[src/rtl/clk_ratio_ctrl.sv]
// Rational M/N clock-enable scheduler running on clk_src.
// Produces a registered clk_out plus one-cycle rise/fall enables using an
// accumulator; ratio changes and stop/start happen only at toggle points.
module clk_ratio_ctrl #(
    parameter int unsigned W      = 16,
    parameter int unsigned M_INIT = 2,
    parameter int unsigned N_INIT = 75
) (
    input  logic         clk_src,
    input  logic         rst,
    input  logic         en,
    input  logic         cfg_valid,
    input  logic [W-1:0] cfg_m,
    input  logic [W-1:0] cfg_n,
    output logic         cfg_ready,
    output logic         cfg_err,
    output logic         clk_out,
    output logic         ce_rise,
    output logic         ce_fall,
    output logic         running
);

    localparam int unsigned SW = W + 1;

    typedef enum logic [1:0] {
        ST_STOP = 2'd0,
        ST_RUN  = 2'd1,
        ST_PEND = 2'd2
    } state_t;

    state_t       r_state, w_state_nxt;
    logic [W-1:0] r_acc, w_acc_nxt;
    logic [W-1:0] r_m, w_m_nxt;
    logic [W-1:0] r_n, w_n_nxt;
    logic [W-1:0] r_pm, w_pm_nxt;
    logic [W-1:0] r_pn, w_pn_nxt;
    logic         r_clk, w_clk_nxt;
    logic         r_rise, w_rise_nxt;
    logic         r_fall, w_fall_nxt;
    logic         r_err, w_err_nxt;
    logic         r_cfg_ready;
    logic         r_running;

    logic [SW-1:0] w_sum;
    logic          w_hit;
    logic [W-1:0]  w_acc_step;
    logic          w_xfer;
    logic          w_legal;
    logic          w_load;
    logic          w_stop;

    // Accumulator step and config qualification
    assign w_sum      = SW'(r_acc) + (SW'(r_m) << 1);
    assign w_hit      = (w_sum >= SW'(r_n));
    assign w_acc_step = w_hit ? W'(w_sum - SW'(r_n)) : W'(w_sum);
    assign w_xfer     = cfg_valid & r_cfg_ready;
    assign w_legal    = (cfg_m != '0) && (cfg_n != '0) &&
                        ((SW'(cfg_m) << 1) <= SW'(cfg_n)) && !cfg_n[W-1];
    assign w_load     = w_xfer & w_legal;

    // Next-state, accumulator, ratio and output-pulse decisions
    always_comb begin
        w_state_nxt = r_state;
        w_acc_nxt   = r_acc;
        w_m_nxt     = r_m;
        w_n_nxt     = r_n;
        w_pm_nxt    = r_pm;
        w_pn_nxt    = r_pn;
        w_clk_nxt   = r_clk;
        w_rise_nxt  = 1'b0;
        w_fall_nxt  = 1'b0;
        w_err_nxt   = w_xfer & ~w_legal;
        w_stop      = 1'b0;
        case (r_state)
            ST_STOP: begin
                w_acc_nxt = '0;
                w_clk_nxt = 1'b0;
                if (w_load) begin
                    w_m_nxt = cfg_m;
                    w_n_nxt = cfg_n;
                end
                if (en) begin
                    w_state_nxt = ST_RUN;
                end
            end
            ST_RUN, ST_PEND: begin
                if (!en && !r_clk) begin
                    // Already low: stop without touching clk_out
                    w_stop = 1'b1;
                end else begin
                    w_acc_nxt = w_acc_step;
                    if (w_hit) begin
                        w_clk_nxt  = ~r_clk;
                        w_rise_nxt = ~r_clk;
                        w_fall_nxt = r_clk;
                    end
                    if (w_hit && r_clk && !en) begin
                        w_stop = 1'b1;
                    end else if (r_state == ST_PEND && w_hit && !r_clk) begin
                        // New ratio takes over on a rising edge with a clean accumulator
                        w_acc_nxt   = '0;
                        w_m_nxt     = r_pm;
                        w_n_nxt     = r_pn;
                        w_state_nxt = ST_RUN;
                    end else if (r_state == ST_RUN && w_load) begin
                        w_pm_nxt    = cfg_m;
                        w_pn_nxt    = cfg_n;
                        w_state_nxt = ST_PEND;
                    end
                end
                if (w_stop) begin
                    w_state_nxt = ST_STOP;
                    w_acc_nxt   = '0;
                    if (r_state == ST_PEND) begin
                        w_m_nxt = r_pm;
                        w_n_nxt = r_pn;
                    end else if (w_load) begin
                        w_m_nxt = cfg_m;
                        w_n_nxt = cfg_n;
                    end
                end
            end
            default: begin
                w_state_nxt = ST_STOP;
            end
        endcase
    end

    // State and registered outputs
    always_ff @(posedge clk_src or posedge rst) begin
        if (rst) begin
            r_state     <= ST_STOP;
            r_acc       <= '0;
            r_m         <= W'(M_INIT);
            r_n         <= W'(N_INIT);
            r_pm        <= '0;
            r_pn        <= '0;
            r_clk       <= 1'b0;
            r_rise      <= 1'b0;
            r_fall      <= 1'b0;
            r_err       <= 1'b0;
            r_cfg_ready <= 1'b1;
            r_running   <= 1'b0;
        end else begin
            r_state     <= w_state_nxt;
            r_acc       <= w_acc_nxt;
            r_m         <= w_m_nxt;
            r_n         <= w_n_nxt;
            r_pm        <= w_pm_nxt;
            r_pn        <= w_pn_nxt;
            r_clk       <= w_clk_nxt;
            r_rise      <= w_rise_nxt;
            r_fall      <= w_fall_nxt;
            r_err       <= w_err_nxt;
            r_cfg_ready <= (w_state_nxt != ST_PEND);
            r_running   <= (w_state_nxt != ST_STOP);
        end
    end

    assign cfg_ready = r_cfg_ready;
    assign cfg_err   = r_err;
    assign clk_out   = r_clk;
    assign ce_rise   = r_rise;
    assign ce_fall   = r_fall;
    assign running   = r_running;

endmodule

[config.mk]
export PLATFORM = ihp-sg13g2
export DESIGN_NAME = clk_ratio_ctrl
export DESIGN_NICKNAME = d
export VERILOG_FILES = /design/src/rtl/clk_ratio_ctrl.sv
export SDC_FILE = /design/constraint.sdc
export NUM_CORES = 1
export LEC_CHECK = 0
export BUFFER_PORTS_ARGS = -buffer_cell sg13g2_buf_2
export CAP_MARGIN = 20
export CORE_MARGIN = 24
export CORE_UTILIZATION = 45
export DETAILED_ROUTE_END_ITERATION = 6
export GPL_TIMING_DRIVEN = 1
export HOLD_SLACK_MARGIN = 0.15
export SYNTH_ARGS = -nofsm -noshare
export SYNTH_HDL_FRONTEND = slang
export SYNTH_SLANG_ARGS = --single-unit
[constraint.sdc]
create_clock -name clk_src -period 2.81 [get_ports clk_src]
set_clock_uncertainty 0.2 [all_clocks]
set_input_delay 0.281 -clock clk_src [delete_from_list [all_inputs] [get_ports clk_src]]
set_output_delay 0.281 -clock clk_src [all_outputs]
set_load 0.03 [all_outputs]
[ihp-sg13g2_excerpts/config.mk]
# Excerpt of ihp-sg13g2/config.mk
# The design's config.mk overrides what is set with ?=.
export DONT_USE_CELLS += \
sg13g2_lgcp_1 \
sg13g2_sighold \
sg13g2_slgcp_1 \
sg13g2_dfrbp_2
export IO_PLACER_V ?= Metal2
export IO_PLACER_H ?= Metal3
export CORE_MARGIN ?= 17.5
export PLACE_DENSITY ?= 0.65
export MIN_ROUTING_LAYER    ?= Metal2
export MAX_ROUTING_LAYER    ?= Metal5
[ihp-sg13g2_excerpts/tech.lef]
# Excerpt of ihp-sg13g2/lef/sg13g2_tech.lef
LAYER Metal2
  TYPE ROUTING ;
  DIRECTION VERTICAL ;
  PITCH 0.48 ;
  WIDTH 0.20 ;
END Metal2
LAYER Metal3
  TYPE ROUTING ;
  DIRECTION HORIZONTAL ;
  PITCH 0.42 ;
  WIDTH 0.20 ;
END Metal3
LAYER Metal4
  TYPE ROUTING ;
  DIRECTION VERTICAL ;
  PITCH 0.48 ;
  WIDTH 0.20 ;
END Metal4
LAYER Metal5
  TYPE ROUTING ;
  DIRECTION HORIZONTAL ;
  PITCH 0.42 ;
  WIDTH 0.20 ;
END Metal5
# Excerpt of ihp-sg13g2/lef/sg13g2_stdcell.lef
SITE CoreSite
  CLASS CORE ;
  SIZE 0.48 BY 3.78 ;
END CoreSite
[ihp-sg13g2_excerpts/setRC.tcl]
# Excerpt of ihp-sg13g2/setRC.tcl
# Resistance in kohm and capacitance in pF, per um of wire. Final timing uses extracted values instead.
set_layer_rc -layer Metal2 -resistance 2.53519E-03 -capacitance 1.69121E-04
set_layer_rc -layer Metal3 -resistance 1.54329E-03 -capacitance 1.82832E-04
set_layer_rc -layer Metal4 -resistance 6.31424E-04 -capacitance 1.66454E-04
set_layer_rc -layer Metal5 -resistance 6.84051E-04 -capacitance 8.57431E-05
set_wire_rc -signal -resistance 2.07259E-03 -capacitance 1.73072E-04
set_wire_rc -clock -resistance 2.48603E-03 -capacitance 1.44812E-04
[ihp-sg13g2_excerpts/cells.lib]
/* Excerpt of the cell library that the flow read, with its values unchanged. Cells: for some kinds
   of gate, the type with the most instances after synthesis of the first run. It also covers part
   of the worst setup path after synthesis of the first run. Delay tables are given for some arcs of
   that path, cut to the rows and columns near its slews and loads. Of an arc's conditions, only
   those that set its delay on the path are kept. Everything else is left out. */
/* ihp-sg13g2/lib/sg13g2_stdcell_typ_1p20V_25C.lib */
library (sg13g2_stdcell_typ_1p20V_25C) {
  delay_model : table_lookup;
  capacitive_load_unit (1,pf);
  leakage_power_unit : "1pW";
  time_unit : "1ns";
  voltage_unit : "1V";
  nom_temperature : 25;
  nom_voltage : 1.2;
  operating_conditions (sg13g2_stdcell_typ_1p20V_25C) {
    process : 1;
    temperature : 25;
    voltage : 1.2;
  }
  lu_table_template (TIMING_DELAY_7x7ds1) {
    variable_1 : input_net_transition;
    variable_2 : total_output_net_capacitance;
  }
  cell (sg13g2_a221oi_1) {
    area : 14.5152;
    pin (Y) {
      direction : "output";
      function : "!((A1*A2)+(B1*B2)+C1)";
      timing () {
        related_pin : "C1";
        timing_sense : negative_unate;
        timing_type : combinational;
        when : "(A1 * !A2 * !B1 * !B2)";
        cell_fall (TIMING_DELAY_7x7ds1) {
          index_1 ("0.0966, 0.174");
          index_2 ("0.001, 0.0234, 0.039");
          values ( \
            "0.0502378, 0.123184, 0.160641", \
            "0.0638506, 0.158274, 0.202122" \
          );
        }
      }
    }
    pin (A1) {
      direction : "input";
      capacitance : 0.00296655;
    }
    pin (A2) {
      direction : "input";
      capacitance : 0.00300247;
    }
    pin (B1) {
      direction : "input";
      capacitance : 0.00292453;
    }
    pin (B2) {
      direction : "input";
      capacitance : 0.00302059;
    }
    pin (C1) {
      direction : "input";
      capacitance : 0.0028559;
    }
  }
  cell (sg13g2_dfrbpq_1) {
    area : 48.9888;
    cell_leakage_power : 510.516;
    pin (Q) {
      direction : "output";
      function : "IQ";
      timing () {
        related_pin : "CLK";
        timing_sense : non_unate;
        timing_type : rising_edge;
        cell_rise (TIMING_DELAY_7x7ds1) {
          index_1 ("0.0186, 0.0966");
          index_2 ("0.001, 0.0234, 0.039");
          values ( \
            "0.156312, 0.221556, 0.264872", \
            "0.193883, 0.259702, 0.303134" \
          );
        }
      }
    }
    pin (CLK) {
      direction : "input";
      capacitance : 0.00276968;
    }
    pin (D) {
      direction : "input";
      capacitance : 0.00141962;
    }
    pin (RESET_B) {
      direction : "input";
      capacitance : 0.00508666;
    }
    ff (IQ,IQN) {
      clear : "RESET_B'";
      clocked_on : "CLK";
      next_state : "D";
    }
  }
  cell (sg13g2_nand2_1) {
    area : 7.2576;
    cell_leakage_power : 81.2456;
    pin (Y) {
      direction : "output";
      function : "!(A*B)";
    }
    pin (A) {
      direction : "input";
      capacitance : 0.00288593;
    }
    pin (B) {
      direction : "input";
      capacitance : 0.00297812;
    }
  }
  cell (sg13g2_nand3_1) {
    area : 9.072;
    pin (Y) {
      direction : "output";
      function : "!(A*B*C)";
      timing () {
        related_pin : "B";
        timing_sense : negative_unate;
        timing_type : combinational;
        cell_fall (TIMING_DELAY_7x7ds1) {
          index_1 ("0.0186, 0.0966");
          index_2 ("0.001, 0.0234");
          values ( \
            "0.0533148, 0.188643", \
            "0.0793009, 0.223065" \
          );
        }
      }
    }
    pin (A) {
      direction : "input";
      capacitance : 0.00287977;
    }
    pin (B) {
      direction : "input";
      capacitance : 0.00300949;
    }
    pin (C) {
      direction : "input";
      capacitance : 0.00297917;
    }
  }
  cell (sg13g2_nor2_1) {
    area : 7.2576;
    cell_leakage_power : 82.9235;
    pin (Y) {
      direction : "output";
      function : "!(A+B)";
    }
    pin (A) {
      direction : "input";
      capacitance : 0.00304068;
    }
    pin (B) {
      direction : "input";
      capacitance : 0.00291906;
    }
  }
  cell (sg13g2_nor4_2) {
    area : 21.7728;
    pin (Y) {
      direction : "output";
      function : "!(A+B+C+D)";
      timing () {
        related_pin : "C";
        timing_sense : negative_unate;
        timing_type : combinational;
        cell_fall (TIMING_DELAY_7x7ds1) {
          index_1 ("0.0186, 0.0966");
          index_2 ("0.001, 0.0468");
          values ( \
            "0.0275481, 0.0803355", \
            "0.0563988, 0.127426" \
          );
        }
      }
    }
    pin (A) {
      direction : "input";
      capacitance : 0.00575888;
    }
    pin (B) {
      direction : "input";
      capacitance : 0.00571716;
    }
    pin (C) {
      direction : "input";
      capacitance : 0.00567206;
    }
    pin (D) {
      direction : "input";
      capacitance : 0.00553397;
    }
  }
  cell (sg13g2_o21ai_1) {
    area : 9.072;
    pin (Y) {
      direction : "output";
      function : "!((A1+A2)*B1)";
      timing () {
        related_pin : "A1";
        timing_sense : negative_unate;
        timing_type : combinational;
        cell_rise (TIMING_DELAY_7x7ds1) {
          index_1 ("0.0186, 0.0966, 0.174");
          index_2 ("0.001, 0.0234");
          values ( \
            "0.0668415, 0.223627", \
            "0.0953483, 0.256032", \
            "0.113884, 0.283765" \
          );
        }
      }
    }
    pin (A1) {
      direction : "input";
      capacitance : 0.00337155;
    }
    pin (A2) {
      direction : "input";
      capacitance : 0.0033406;
    }
    pin (B1) {
      direction : "input";
      capacitance : 0.00320963;
    }
  }
}
# [The excerpt's cells in the synthesized netlist of the first run]
[synth_cells_by_type] lib_cell="nand2_1" count=105 total_area_um2=762.0
[synth_cells_by_type] lib_cell="nor2_1" count=93 total_area_um2=675.0
[synth_cells_by_type] lib_cell="dfrbpq_1" count=88 total_area_um2=4311.0
[synth_cells_by_type] lib_cell="o21ai_1" count=69 total_area_um2=626.0
[synth_cells_by_type] lib_cell="a221oi_1" count=67 total_area_um2=972.5
[synth_cells_by_type] lib_cell="nand3_1" count=42 total_area_um2=381.0
[synth_cells_by_type] lib_cell="nor4_2" count=1 total_area_um2=21.8
[synth_cells_by_type] lib_cell="other types (28)" count=604 total_area_um2=6305.7
[synth_cells_by_type] lib_cell="all cells" count=1069 total_area_um2=14055.0

# [Worst setup path after synthesis of the first run, arc by arc]
# OpenSTA, ideal clock, no wires.
[synth_launch] kind="flip-flop to flip-flop" launch_clock_arrival_ns=0.0000
[synth_path_arcs] lib_cell="dfrbpq_1" pins="CLK -> Q" edge_in_out="rise -> rise" input_slew_ns=0.0000 load_cap_pF=0.0087 arc_delay_ns=0.1698 out_arrival_ns=0.1698
[synth_path_arcs] lib_cell="buf_8" pins="A -> X" edge_in_out="rise -> rise" input_slew_ns=0.0467 load_cap_pF=0.0229 arc_delay_ns=0.0781 out_arrival_ns=0.2479
[synth_path_arcs] lib_cell="and2_2" pins="A -> X" edge_in_out="rise -> rise" input_slew_ns=0.0262 load_cap_pF=0.0087 arc_delay_ns=0.0987 out_arrival_ns=0.3466
[synth_path_arcs] lib_cell="buf_8" pins="A -> X" edge_in_out="rise -> rise" input_slew_ns=0.0377 load_cap_pF=0.0147 arc_delay_ns=0.0705 out_arrival_ns=0.4171
[synth_path_arcs] lib_cell="a221oi_1" pins="B2 -> Y" edge_in_out="rise -> fall" input_slew_ns=0.0218 load_cap_pF=0.0036 arc_delay_ns=0.0619 out_arrival_ns=0.4790
[synth_path_arcs] lib_cell="buf_4" pins="A -> X" edge_in_out="fall -> fall" input_slew_ns=0.0700 load_cap_pF=0.0247 arc_delay_ns=0.1037 out_arrival_ns=0.5827
[synth_path_arcs] lib_cell="o21ai_1" pins="A1 -> Y" edge_in_out="fall -> rise" input_slew_ns=0.0352 load_cap_pF=0.0039 arc_delay_ns=0.0930 out_arrival_ns=0.6757
[synth_path_arcs] lib_cell="buf_4" pins="A -> X" edge_in_out="rise -> rise" input_slew_ns=0.0801 load_cap_pF=0.0215 arc_delay_ns=0.1206 out_arrival_ns=0.7964
[synth_path_arcs] lib_cell="nand3_1" pins="C -> Y" edge_in_out="rise -> fall" input_slew_ns=0.0408 load_cap_pF=0.0119 arc_delay_ns=0.1310 out_arrival_ns=0.9274
[synth_path_arcs] lib_cell="a221oi_1" pins="B2 -> Y" edge_in_out="fall -> rise" input_slew_ns=0.1407 load_cap_pF=0.0027 arc_delay_ns=0.1635 out_arrival_ns=1.0909
[synth_path_arcs] lib_cell="buf_2" pins="A -> X" edge_in_out="rise -> rise" input_slew_ns=0.1112 load_cap_pF=0.0219 arc_delay_ns=0.1307 out_arrival_ns=1.2216
[synth_path_arcs] lib_cell="xnor2_1" pins="B -> Y" edge_in_out="rise -> rise" input_slew_ns=0.0584 load_cap_pF=0.0057 arc_delay_ns=0.0987 out_arrival_ns=1.3203
[synth_path_arcs] lib_cell="nor4_2" pins="C -> Y" edge_in_out="rise -> fall" input_slew_ns=0.0826 load_cap_pF=0.0085 arc_delay_ns=0.0624 out_arrival_ns=1.3827
[synth_path_arcs] lib_cell="a22oi_1" pins="A2 -> Y" edge_in_out="fall -> rise" input_slew_ns=0.0603 load_cap_pF=0.0061 arc_delay_ns=0.1077 out_arrival_ns=1.4904
[synth_path_arcs] lib_cell="nand3_1" pins="B -> Y" edge_in_out="rise -> fall" input_slew_ns=0.0915 load_cap_pF=0.0036 arc_delay_ns=0.0939 out_arrival_ns=1.5843
[synth_path_arcs] lib_cell="buf_4" pins="A -> X" edge_in_out="fall -> fall" input_slew_ns=0.0618 load_cap_pF=0.0147 arc_delay_ns=0.0928 out_arrival_ns=1.6771
[synth_path_arcs] lib_cell="a221oi_1" pins="B1 -> Y" edge_in_out="fall -> rise" input_slew_ns=0.0278 load_cap_pF=0.0097 arc_delay_ns=0.1765 out_arrival_ns=1.8535
[synth_path_arcs] lib_cell="buf_4" pins="A -> X" edge_in_out="rise -> rise" input_slew_ns=0.1904 load_cap_pF=0.0328 arc_delay_ns=0.1741 out_arrival_ns=2.0276
[synth_path_arcs] lib_cell="a21o_2" pins="A2 -> X" edge_in_out="rise -> rise" input_slew_ns=0.0560 load_cap_pF=0.0093 arc_delay_ns=0.1204 out_arrival_ns=2.1480
[synth_path_arcs] lib_cell="a21oi_2" pins="A2 -> Y" edge_in_out="rise -> fall" input_slew_ns=0.0399 load_cap_pF=0.0309 arc_delay_ns=0.1134 out_arrival_ns=2.2615
[synth_path_arcs] lib_cell="buf_8" pins="A -> X" edge_in_out="fall -> fall" input_slew_ns=0.1096 load_cap_pF=0.0444 arc_delay_ns=0.1200 out_arrival_ns=2.3815
[synth_path_arcs] lib_cell="a221oi_1" pins="A2 -> Y" edge_in_out="fall -> rise" input_slew_ns=0.0349 load_cap_pF=0.0029 arc_delay_ns=0.1422 out_arrival_ns=2.5237
[synth_path_arcs] lib_cell="a221oi_1" pins="C1 -> Y" edge_in_out="rise -> fall" input_slew_ns=0.1080 load_cap_pF=0.0014 arc_delay_ns=0.0537 out_arrival_ns=2.5774
[synth_path_end] t_arrival_ns=2.5774 required_ns=2.4721 slack_ns=-0.1053

==> impl_metrics.csv, run 1 <==
group,metric,value,unit
outcome,outcome,"finished, violations left",
outcome,violations,"max-fanout violations, negative setup slack",
timing,holdWs,0.1466,ns
yosys,ys_top_cells_by_area,"dfrbpq_1, a221oi_1, nand2_1",
timing,fmax,319.8,MHz
detailed_routing,vias,9221,
placement,preCtsSetupSlack,-0.2590,ns
critical_path,reg2regPathDepth,20,
grt,grtUsagemetal3,15.77,%
detailed_routing,finalWirelength,37630,um
power,total_power,7.623,mW
die,tap-cell-count,0,
power,p_leak,897.5,nW
critical_path,worstPathMaxFanout,8,
die,dieArea,0.05051,sq mm
critical_path,required,2.77,ns
critical_path,r2r-start,"r_acc[2]",
grt,grt_antenna_before_repair,0,
timing,final.period_utilization,111.3,%
timing,rsz0062_at_grt,"true",
min_path,hp-class,"reg -> reg",
die,start_util,45.76,%
critical_path,cp-endpoint,"r_n[11]",
grt,grt_pass1_vias,8975,
detailed_routing,first_pass_iters,4,
clock_network,cts_tree,"done",
final_layout,antennaDiodeCount,0,
detailed_routing,wl_per_cell,26.65,um
power,vdd_drop_max,15.19,mV
final_layout,fin_cells,1412,
yosys,synth.cell_area,0.01406,sq mm
grt,grt_util_metal4,0.7329,%
placement,gp_congestion,0.5112,
yosys,yosys.cell_types.count,35,
critical_path,crit_arrival,3.08,ns
yosys,synth_top_cell_area_share,30.67,%
grt,grt_pass1_wl,58260,um
clock_network,cts.clk_slew.worst_paths,0.03,ns
timing,drv_fanout,1,
detailed_routing,via_per_inst,6.530,
clock_network,htreeDepth,4,
yosys,synth_common_cells,"nand2_1, nor2_1, dfrbpq_1",
yosys,synth_top_area_cell,"dfrbpq_1",
timing,period_minus_slack,3.127,ns
yosys,seq_area_frac_synth,30.67,%
clock_network,cts_root_buf,"buf_8",
placement,place_hpwl,27680,um
clock_network,cts_made_buffers,17,
critical_path,path_class,"reg -> reg",
die,fp-row-count,46,
timing,maxSlewViolCount,0,
yosys,synth_fp_nets,1105,
die,dieHeight,224.7,um
clock_network,clockBufferDepth,2,
yosys,ys.flop_type,"dfrbpq_1",
yosys,yosysMostFrequentCell,"nand2_1",
critical_path,reg2reg_to,"r_n[11]",
job,maxCapViolCount,0,
critical_path,startpoint,"r_acc[2]",
grt,grt_overflow_total,0,
detailed_routing,ant_nets,0,
detailed_routing,drt_iter0_markers,612,
die,ioPinCount,42,
die,die_w,224.7,um
final_layout,fin_nets,1442,
timing,fin_ws,-0.3171,ns
yosys,avgSynthCellArea,13.15,sq um
detailed_routing,drc_errors,0,
timing,max_slew_margin,79.79,%
timing,setup_tns,-19.79,ns
grt,grt.busiest_layer,"Metal2",
power,powerDensity,407.5,mW/mm^2
grt,grt_usage,9.736,%
grt,grt_util_metal2,23.31,%
die,coreArea,0.03071,sq mm
min_path,hold_depth,1,
yosys,ys.warnings.count,1,
final_layout,drive_gt1_share,14.38,%
critical_path,end_kind,"flop",
yosys,synth-seq-cells,88,
clock_network,insertion_delay,0.30,ns
timing,setup_viol,85,
clock_network,cts_sinks,88,
timing,worst_pin_slew,0.5067,ns
critical_path,rrSetupSlack,-0.32,ns
placement,post-place-cells,1270,
final_layout,syn2layout_area_growth,33.08,%
yosys,postSynthCellCount,1069,
placement,numPortBuffers,41,
final_layout,nFillCells,1591,
timing,hold_viol_final,0,
critical_path,cp-start-kind,"flop",
grt,grt_max_degree,17,
through the flow:
stage | instance area [sq um] | util [%]
detailed placement | 15740 | 51.25
global route | 18710 | 60.91
CTS | 18250 | 59.42
floorplan | 14080 | -
finish | 18710 | 60.91
global placement | 15740 | 51.25
kinds of logic (layout without fill, tap and decap cells):
kind of cell	count (synthesis)	after routing	synth area share [%]
AOI/OAI and AO/OA	266	266	20.94
and+or+nand+nor	453	453	28.30
muxes	33	33	4.260
DFF	88	88	30.67
buffers and inverters	168	511	9.527
xor gates and xnor gates	61	61	6.300
critical path: stages, from the launching register on:
cell and delay [ns]:
dfrbpq_2 0.18, nand2b_2 0.11, a21o_2 0.19, a21o_1 0.14, a221oi_1 0.16, buf_2 0.14, buf_2 0.11, and4_1 0.17
a221oi_1 0.05, a221oi_1 0.20, nor3_2 0.10, a221oi_1 0.22, a221oi_1 0.13, buf_4 0.13, or2_2 0.16, a21oi_2 0.14
buf_8 0.13, buf_2 0.08, buf_8 0.07, nand2_2 0.05, a221oi_1 0.13
layer usage:
layer,wire (um),up-vias
Metal1,-,4519
Metal2,18020,4278
Metal3,16820,421
Metal4,2760,3
Metal5,24,-
registers in the layout, indices dropped and copies added, names as in the netlist, 2 cells and up:
signal   cells
r_pn        16
r_state      2
r_n         16
r_pm        16
r_acc       16
r_m         16
power by group:
group / switching (mW) / internal [mW] / total (mW)
Clock: 0.422 / 0.861 / 1.28
Sequential: 0.195 / 2.19 / 2.38
Combinational: 1.94 / 2.01 / 3.96
Total: 2.56 / 5.06 / 7.62
cells in the final DEF, fill, tap and decap left out, types with 14 or more instances in the layout:
cell and count:
dlygate4sd3_1 68, nand2b_1 21, buf_8 33, buf_2 82, a21o_1 23, nor4_1 19, and2_1 16, and3_1 18
xor2_1 18, nand2_1 104, a22oi_1 30, inv_1 54, nor2_1 90, dfrbpq_1 86, xnor2_1 43, a21oi_1 68
nor2b_1 16, buf_16 20, buf_4 14, o21ai_1 69, buf_1 240, mux2_1 33, a221oi_1 67, nor3_1 43
nand3_1 42, or2_1 21
cell type report:
type	instances	area, sq um	share of cell area, %
multi-input cells	813	8613	46.04
repair buffers	440	4736	25.32
flip-flops and latches	88	4315	23.06
clock buffers	17	749.3	4.006
inverters	46	250.4	1.339
clock inverters	8	43.55	0.2328
worst min path at each step:
stage / startpoint / to / slack (ns)
CTS: r_pn[10] / r_n[10] / 0.16
global route: r_pn[9] / r_pn[9] / 0.16
detailed placement: r_pn[15] / r_pn[15] / 0.07
global placement: r_pm[14] / r_pm[14] / 0.07
finish: r_pn[9] / r_pn[9] / 0.15
floorplan: r_pm[14] / r_pm[14] / 0.06
repair_timing:
item,in CTS,in global routing
hold endpoints to repair,68,0
pin swaps,43,36
cloned,0,0
endpoints found under the setup margin,83,87
gates resized for setup,41,57
hold buffers,68,0
setup buffers,41,25
Power figures use the tool's default switching activity.
==> inputs of run 2 (changes only) <==
ABC_AREA = 1   (was default)
PLACE_DENSITY = 0.65   (was default)
==> run 2 against run 1 <==
Effect of this change:
- the run still ends with max-fanout violations, negative setup slack unresolved
- register-to-register slack better by 0.07 ns
- non-clock buffer count is 91 lower
- maximum frequency grew 2.4%
- routed wire length down 25%
- count of clock-buffer cells in the layout stayed put
- power fell by 6.3%
- first-iteration DRC count is 41% lower
- critical path type unchanged
- critical endpoint is now r_n[4]
- largest power group unchanged
==> impl_metrics.csv, run 2 <==
group,metric,value,unit
clock_network,clockBufferDepth,2,
timing,drv_fanout,1,
critical_path,max_stage_delay,0.21,ns
detailed_routing,dr_wl_metal4,1153,um
grt,grt_overflow_total,0,
detailed_routing,wl_per_cell,21.22,um
clock_network,htreeDepth,4,
yosys,seq_area_frac_synth,36.07,%
grt,grt_antenna_before_repair,0,
detailed_routing,via_per_inst,5.664,
min_path,hp-class,"reg -> reg",
placement,gp_congestion,0.5094,
timing,rsz0062_at_grt,"true",
min_path,hold_depth,2,
power,powerDensity,433.4,mW/mm^2
final_layout,syn2layout_area_growth,37.87,%
final_layout,fin_nets,1356,
yosys,ys.flop_type,"dfrbpq_1",
detailed_routing,routed-wl-metal3,13140,um
die,tap-cell-count,0,
die,dieHeight,211.0,um
grt,grt_pass1_vias,7418,
final_layout,final_common_cell,"nand2_1",
grt,grt_usage,8.191,%
job,maxCapViolCount,0,
grt,grt_max_degree,17,
clock_network,cts_sinks,88,
yosys,synth_top_cell_area_share,36.07,%
grt,grt_pass1_wl,43410,um
detailed_routing,drt_iter0_markers,361,
outcome,violations,"max-fanout violations, negative setup slack",
detailed_routing,vias,7511,
die,start_util,46.27,%
die,coreArea,0.02583,sq mm
yosys,ys.warnings.count,1,
die,die_w,211.0,um
timing,max_slew_margin,87.76,%
clock_network,cts_root_buf,"buf_8",
clock_network,cts_tree,"done",
outcome,outcome,"finished, violations left",
yosys,synth_fp_nets,1044,
placement,numPortBuffers,41,
clock_network,cts.clk_slew.worst_paths,0.03,ns
placement,placed_area,0.01341,sq mm
timing,hold_viol_final,0,
critical_path,slowest_stage,"dfrbpq_2",
timing,worst_pin_slew,0.3069,ns
placement,preCtsSetupSlack,-0.1443,ns
timing,maxSlewViolCount,0,
critical_path,worstPathMaxFanout,8,
critical_path,reg2regPathDepth,32,
power,p_leak,708.2,nW
detailed_routing,top_layer_used,"Metal5",
final_layout,layout_common_cells,"nand2_1, buf_1, inv_1",
timing,fmax,327.4,MHz
timing,final.period_utilization,108.7,%
yosys,synth_top_area_cell,"dfrbpq_1",
final_layout,drive_gt1_share,17.04,%
yosys,ys_top_cells_by_area,"dfrbpq_1, nand2_1, o21ai_1",
detailed_routing,wl_metal2,13780,um
final_layout,antennaDiodeCount,0,
yosys,yosysMostFrequentCell,"nand2_1",
yosys,postSynthCellCount,1008,
detailed_routing,drc_errors,0,
timing,fin_ws,-0.2448,ns
critical_path,path_class,"reg -> reg",
timing,holdWs,0.1666,ns
yosys,yosys.cell_types.count,30,
die,fp-row-count,42,
placement,place_hpwl,20190,um
timing,setup_viol,86,
critical_path,crit_arrival,3.04,ns
detailed_routing,ant_nets,0,
final_layout,stdcell_area,0.01648,sq mm
die,dieArea,0.04451,sq mm
yosys,synth-seq-cells,88,
timing,setup_tns,-13.33,ns
yosys,avgSynthCellArea,11.86,sq um
yosys,synth_common_cells,"nand2_1, inv_1, dfrbpq_1, o21ai_1, nor2_1",
critical_path,required,2.79,ns
critical_path,crit_top_cell,"nand3_1",
die,ioPinCount,42,
power,vdd_drop_max,15.51,mV
clock_network,insertion_delay,0.30,ns
clock_network,cts_made_buffers,17,
yosys,synth.cell_area,0.01195,sq mm
critical_path,end_kind,"flop",
critical_path,cp-start-kind,"flop",
timing,period_minus_slack,3.055,ns
detailed_routing,first_pass_iters,5,
detailed_routing,finalWirelength,28140,um
run 2: critical path, delay by kind of cell, from the launching register on:
kind                   cells  cell delay (ns)
AND/OR/NAND/NOR           24             1.75
buffers and inverters      6             0.52
flip-flops                 1             0.21
XOR/XNOR                   1             0.14
AO/OA/AOI/OAI              1             0.12
run 2: path summary, 6_finish.rpt:
check | slack [ns] | from | endpoint
worst max-delay path | -0.24 | r_m[1] | r_n[4]
worst min-delay path | 0.17 | r_n[0] | r_n[0]
worst max register to register | -0.24 | r_m[1] | r_n[4]
worst min register to register | 0.17 | r_n[0] | r_n[0]
max in group asynchronous | 1.26 | rst | running
min in group asynchronous | 0.53 | rst | r_pm[1]
run 2: through the flow:
stage	util, %	total power, mW	instances
floorplan	-	4.252	1008
global placement	51.90	5.030	1178
detailed placement	51.90	5.071	1178
CTS	61.42	6.781	1318
global route	63.79	7.602	1326
finish	63.79	7.142	1326
run 2: layout make-up:
type,instances,area (sq um)
clock buffers,17,749.3
clock inverters,8,43.55
fillers,1375,9353
inverters,92,529.8
multi-input cells,772,6864
flip-flops and latches,88,4318
repair buffers,349,3975
run 2: cells by family after synthesis:
kind of cell              synth area share (%)
DFF                                      36.07
AOI/OAI and AO/OA                        13.40
and+or+nand+nor                          39.17
buffers and inverters                    8.927
xor gates and xnor gates                 2.429
run 2: what timing repair did:
action	4_1_cts	5_1_grt
setup endpoints to repair	86	87
pin swaps	8	30
gates resized for setup	25	107
hold buffers	80	0
setup buffers	35	11
endpoints found under the hold margin	62	0
run 2: power breakdown:
part	internal (mW)	total (mW)	switching [mW]
clock	0.861	1.27	0.411
sequential	2.26	2.52	0.252
combinational	1.66	3.35	1.69
run 2: metal layers:
layer   vias to the layer above  track usage [%]
Metal2                     3349            18.68
Metal4                        8          0.04896
Metal3                      198            14.43
Metal5                        -                0
Metal1                     3956                -
==> inputs of run 3 (changes only) <==
CORE_MARGIN = 25   (was 24)
REMOVE_ABC_BUFFERS = 1   (was default)
==> run 3 against run 2 <==
Effect of this change:
- the run still ends with max-fanout violations, negative setup slack unresolved
- worst setup slack worse by 0.068 ns
- global-route usage is 0.55 points higher
- maximum frequency is 2.2% lower
- cell area is 2.9% higher
- critical path depth is 4 higher
- clock power hardly changed
- routed wire length is 7.5% higher
- die area is 1.9% higher
- power is 5.1% higher
- final cell count is 2.1% higher
- non-clock buffer count is 28 higher
- critical endpoint is now r_acc[11]
- via count is 2.5% higher
==> impl_metrics.csv, run 3 (synthesized netlist as in run 2, its figures left out) <==
group,metric,value,unit
outcome,outcome,"finished, violations left",
outcome,violations,"max-fanout violations, negative setup slack",
grt,grt_max_degree,17,
detailed_routing,dr_wl_metal4,1447,um
timing,hold_viol_final,0,
detailed_routing,via_per_inst,5.686,
timing,setup_viol,85,
timing,worst_pin_slew,0.3639,ns
clock_network,cts_tree,"done",
timing,max_slew_margin,85.49,%
power,vdd_drop_max,15.57,mV
detailed_routing,wl_per_cell,22.34,um
die,coreArea,0.02576,sq mm
grt,grt_usage,8.742,%
timing,holdWs,0.1487,ns
die,fp-row-count,42,
detailed_routing,wl_metal2,15930,um
die,dieHeight,213.0,um
timing,drv_fanout,1,
critical_path,end_kind,"flop",
final_layout,final_common_cell,"nand2_1",
timing,final.period_utilization,111.1,%
detailed_routing,routed-wl-metal3,12860,um
final_layout,postLayoutCoreUtil,65.84,%
detailed_routing,drc_errors,0,
die,ioPinCount,42,
detailed_routing,ant_nets,0,
placement,numPortBuffers,41,
clock_network,cts.clk_slew.worst_paths,0.03,ns
min_path,hp-class,"reg -> reg",
die,tap-cell-count,0,
clock_network,cts_sinks,88,
placement,placed_area,0.01350,sq mm
detailed_routing,finalWirelength,30250,um
die,start_util,46.41,%
final_layout,drive_gt1_share,17.36,%
detailed_routing,drt_iter0_markers,512,
power,p_leak,683.1,nW
critical_path,crit_top_cell,"buf_1",
final_layout,fin_nets,1384,
detailed_routing,vias,7699,
clock_network,cts_root_buf,"buf_8",
critical_path,path_class,"reg -> reg",
final_layout,syn2layout_area_growth,41.88,%
critical_path,cp-start-kind,"flop",
critical_path,crit_arrival,3.10,ns
grt,grt_pass1_wl,46560,um
placement,gp_congestion,0.4866,
clock_network,htreeDepth,4,
grt,grt_pass1_vias,7374,
clock_network,clockBufferDepth,2,
grt,grt_overflow_total,0,
timing,setup_tns,-18.48,ns
critical_path,slowest_stage,"dfrbpq_2",
critical_path,max_stage_delay,0.19,ns
timing,fin_ws,-0.3127,ns
grt,grt_antenna_before_repair,0,
timing,fmax,320.2,MHz
die,die_w,213.0,um
die,dieArea,0.04536,sq mm
power,total_power,7.504,mW
clock_network,insertion_delay,0.30,ns
final_layout,layout_common_cells,"nand2_1, buf_1, inv_1",
power,powerDensity,442.4,mW/mm^2
placement,place_hpwl,21360,um
clock_network,cts_made_buffers,17,
timing,period_minus_slack,3.123,ns
final_layout,antennaDiodeCount,0,
final_layout,stdcell_area,0.01696,sq mm
timing,rsz0062_at_grt,"true",
job,maxCapViolCount,0,
detailed_routing,first_pass_iters,5,
critical_path,required,2.79,ns
critical_path,worstPathMaxFanout,3,
timing,maxSlewViolCount,0,
==> run 3: routing by layer <==
| layer | vias to the layer above | global-route usage [%] | part of all wire [%] |
|---|---|---|---|
| Metal1 | 4013 | - | - |
| Metal2 | 3467 | 21.67 | 53 |
| Metal4 | 2 | 0.2908 | 4.8 |
| Metal3 | 217 | 13.86 | 43 |
| Metal5 | - | 0 | 0.030 |
==> run 3: per-stage QoR <==
stage	setup WS [ns]	std cells
after CTS	-0.1261	1327
after global placement	-0.1800	1180
after floorplan	-1.085	952
after detailed placement	-0.2742	1180
after global routing	-0.5654	1354
final	-0.3127	1354
==> run 3: area by class of cell <==
| cell class | instances | area, sq um |
|---|---|---|
| Sequential cell | 88 | 4318 |
| Clock inverter | 8 | 43.55 |
| Clock buffer | 17 | 749.3 |
| Inverter | 92 | 520.7 |
| Timing Repair Buffer | 377 | 4393 |
| Fill cell | 1316 | 8798 |
| Multi-Input combinational cell | 772 | 6935 |
==> run 3: worst paths after layout <==
path | start | end | slack [ns] | cells after the start
min in group asynchronous | rst | r_pn[10] | 0.22 | 3
hold reg to reg | r_n[15] | r_n[15] | 0.15 | 2
hold / removal | r_n[15] | r_n[15] | 0.15 | 2
setup reg to reg | r_acc[2] | r_acc[11] | -0.31 | 36
max in group asynchronous | rst | r_pn[14] | 1.54 | 5
setup / recovery | r_acc[2] | r_acc[11] | -0.31 | 36
==> run 3: timing repair <==
item | in CTS | in global routing
pin swaps | 8 | 23
endpoints found under the setup margin | 87 | 87
setup buffers | 43 | 28
endpoints found under the hold margin | 66 | 0
hold buffers | 79 | 0
gates resized for setup | 28 | 120
==> run 3: report_power, final <==
part	switching (mW)	internal (mW)
sequential	0.240	2.26
clock	0.420	0.861
combinational	1.87	1.85
total	2.53	4.97
==> run 3: critical path, delay by kind of cell, from the launching register on <==
kind | cells | cell delay (ns)
buffers and inverters | 15 | 1.06
AND/OR/NAND/NOR | 14 | 0.86
AO/OA/AOI/OAI | 5 | 0.42
XOR/XNOR | 2 | 0.28
flip-flops | 1 | 0.19
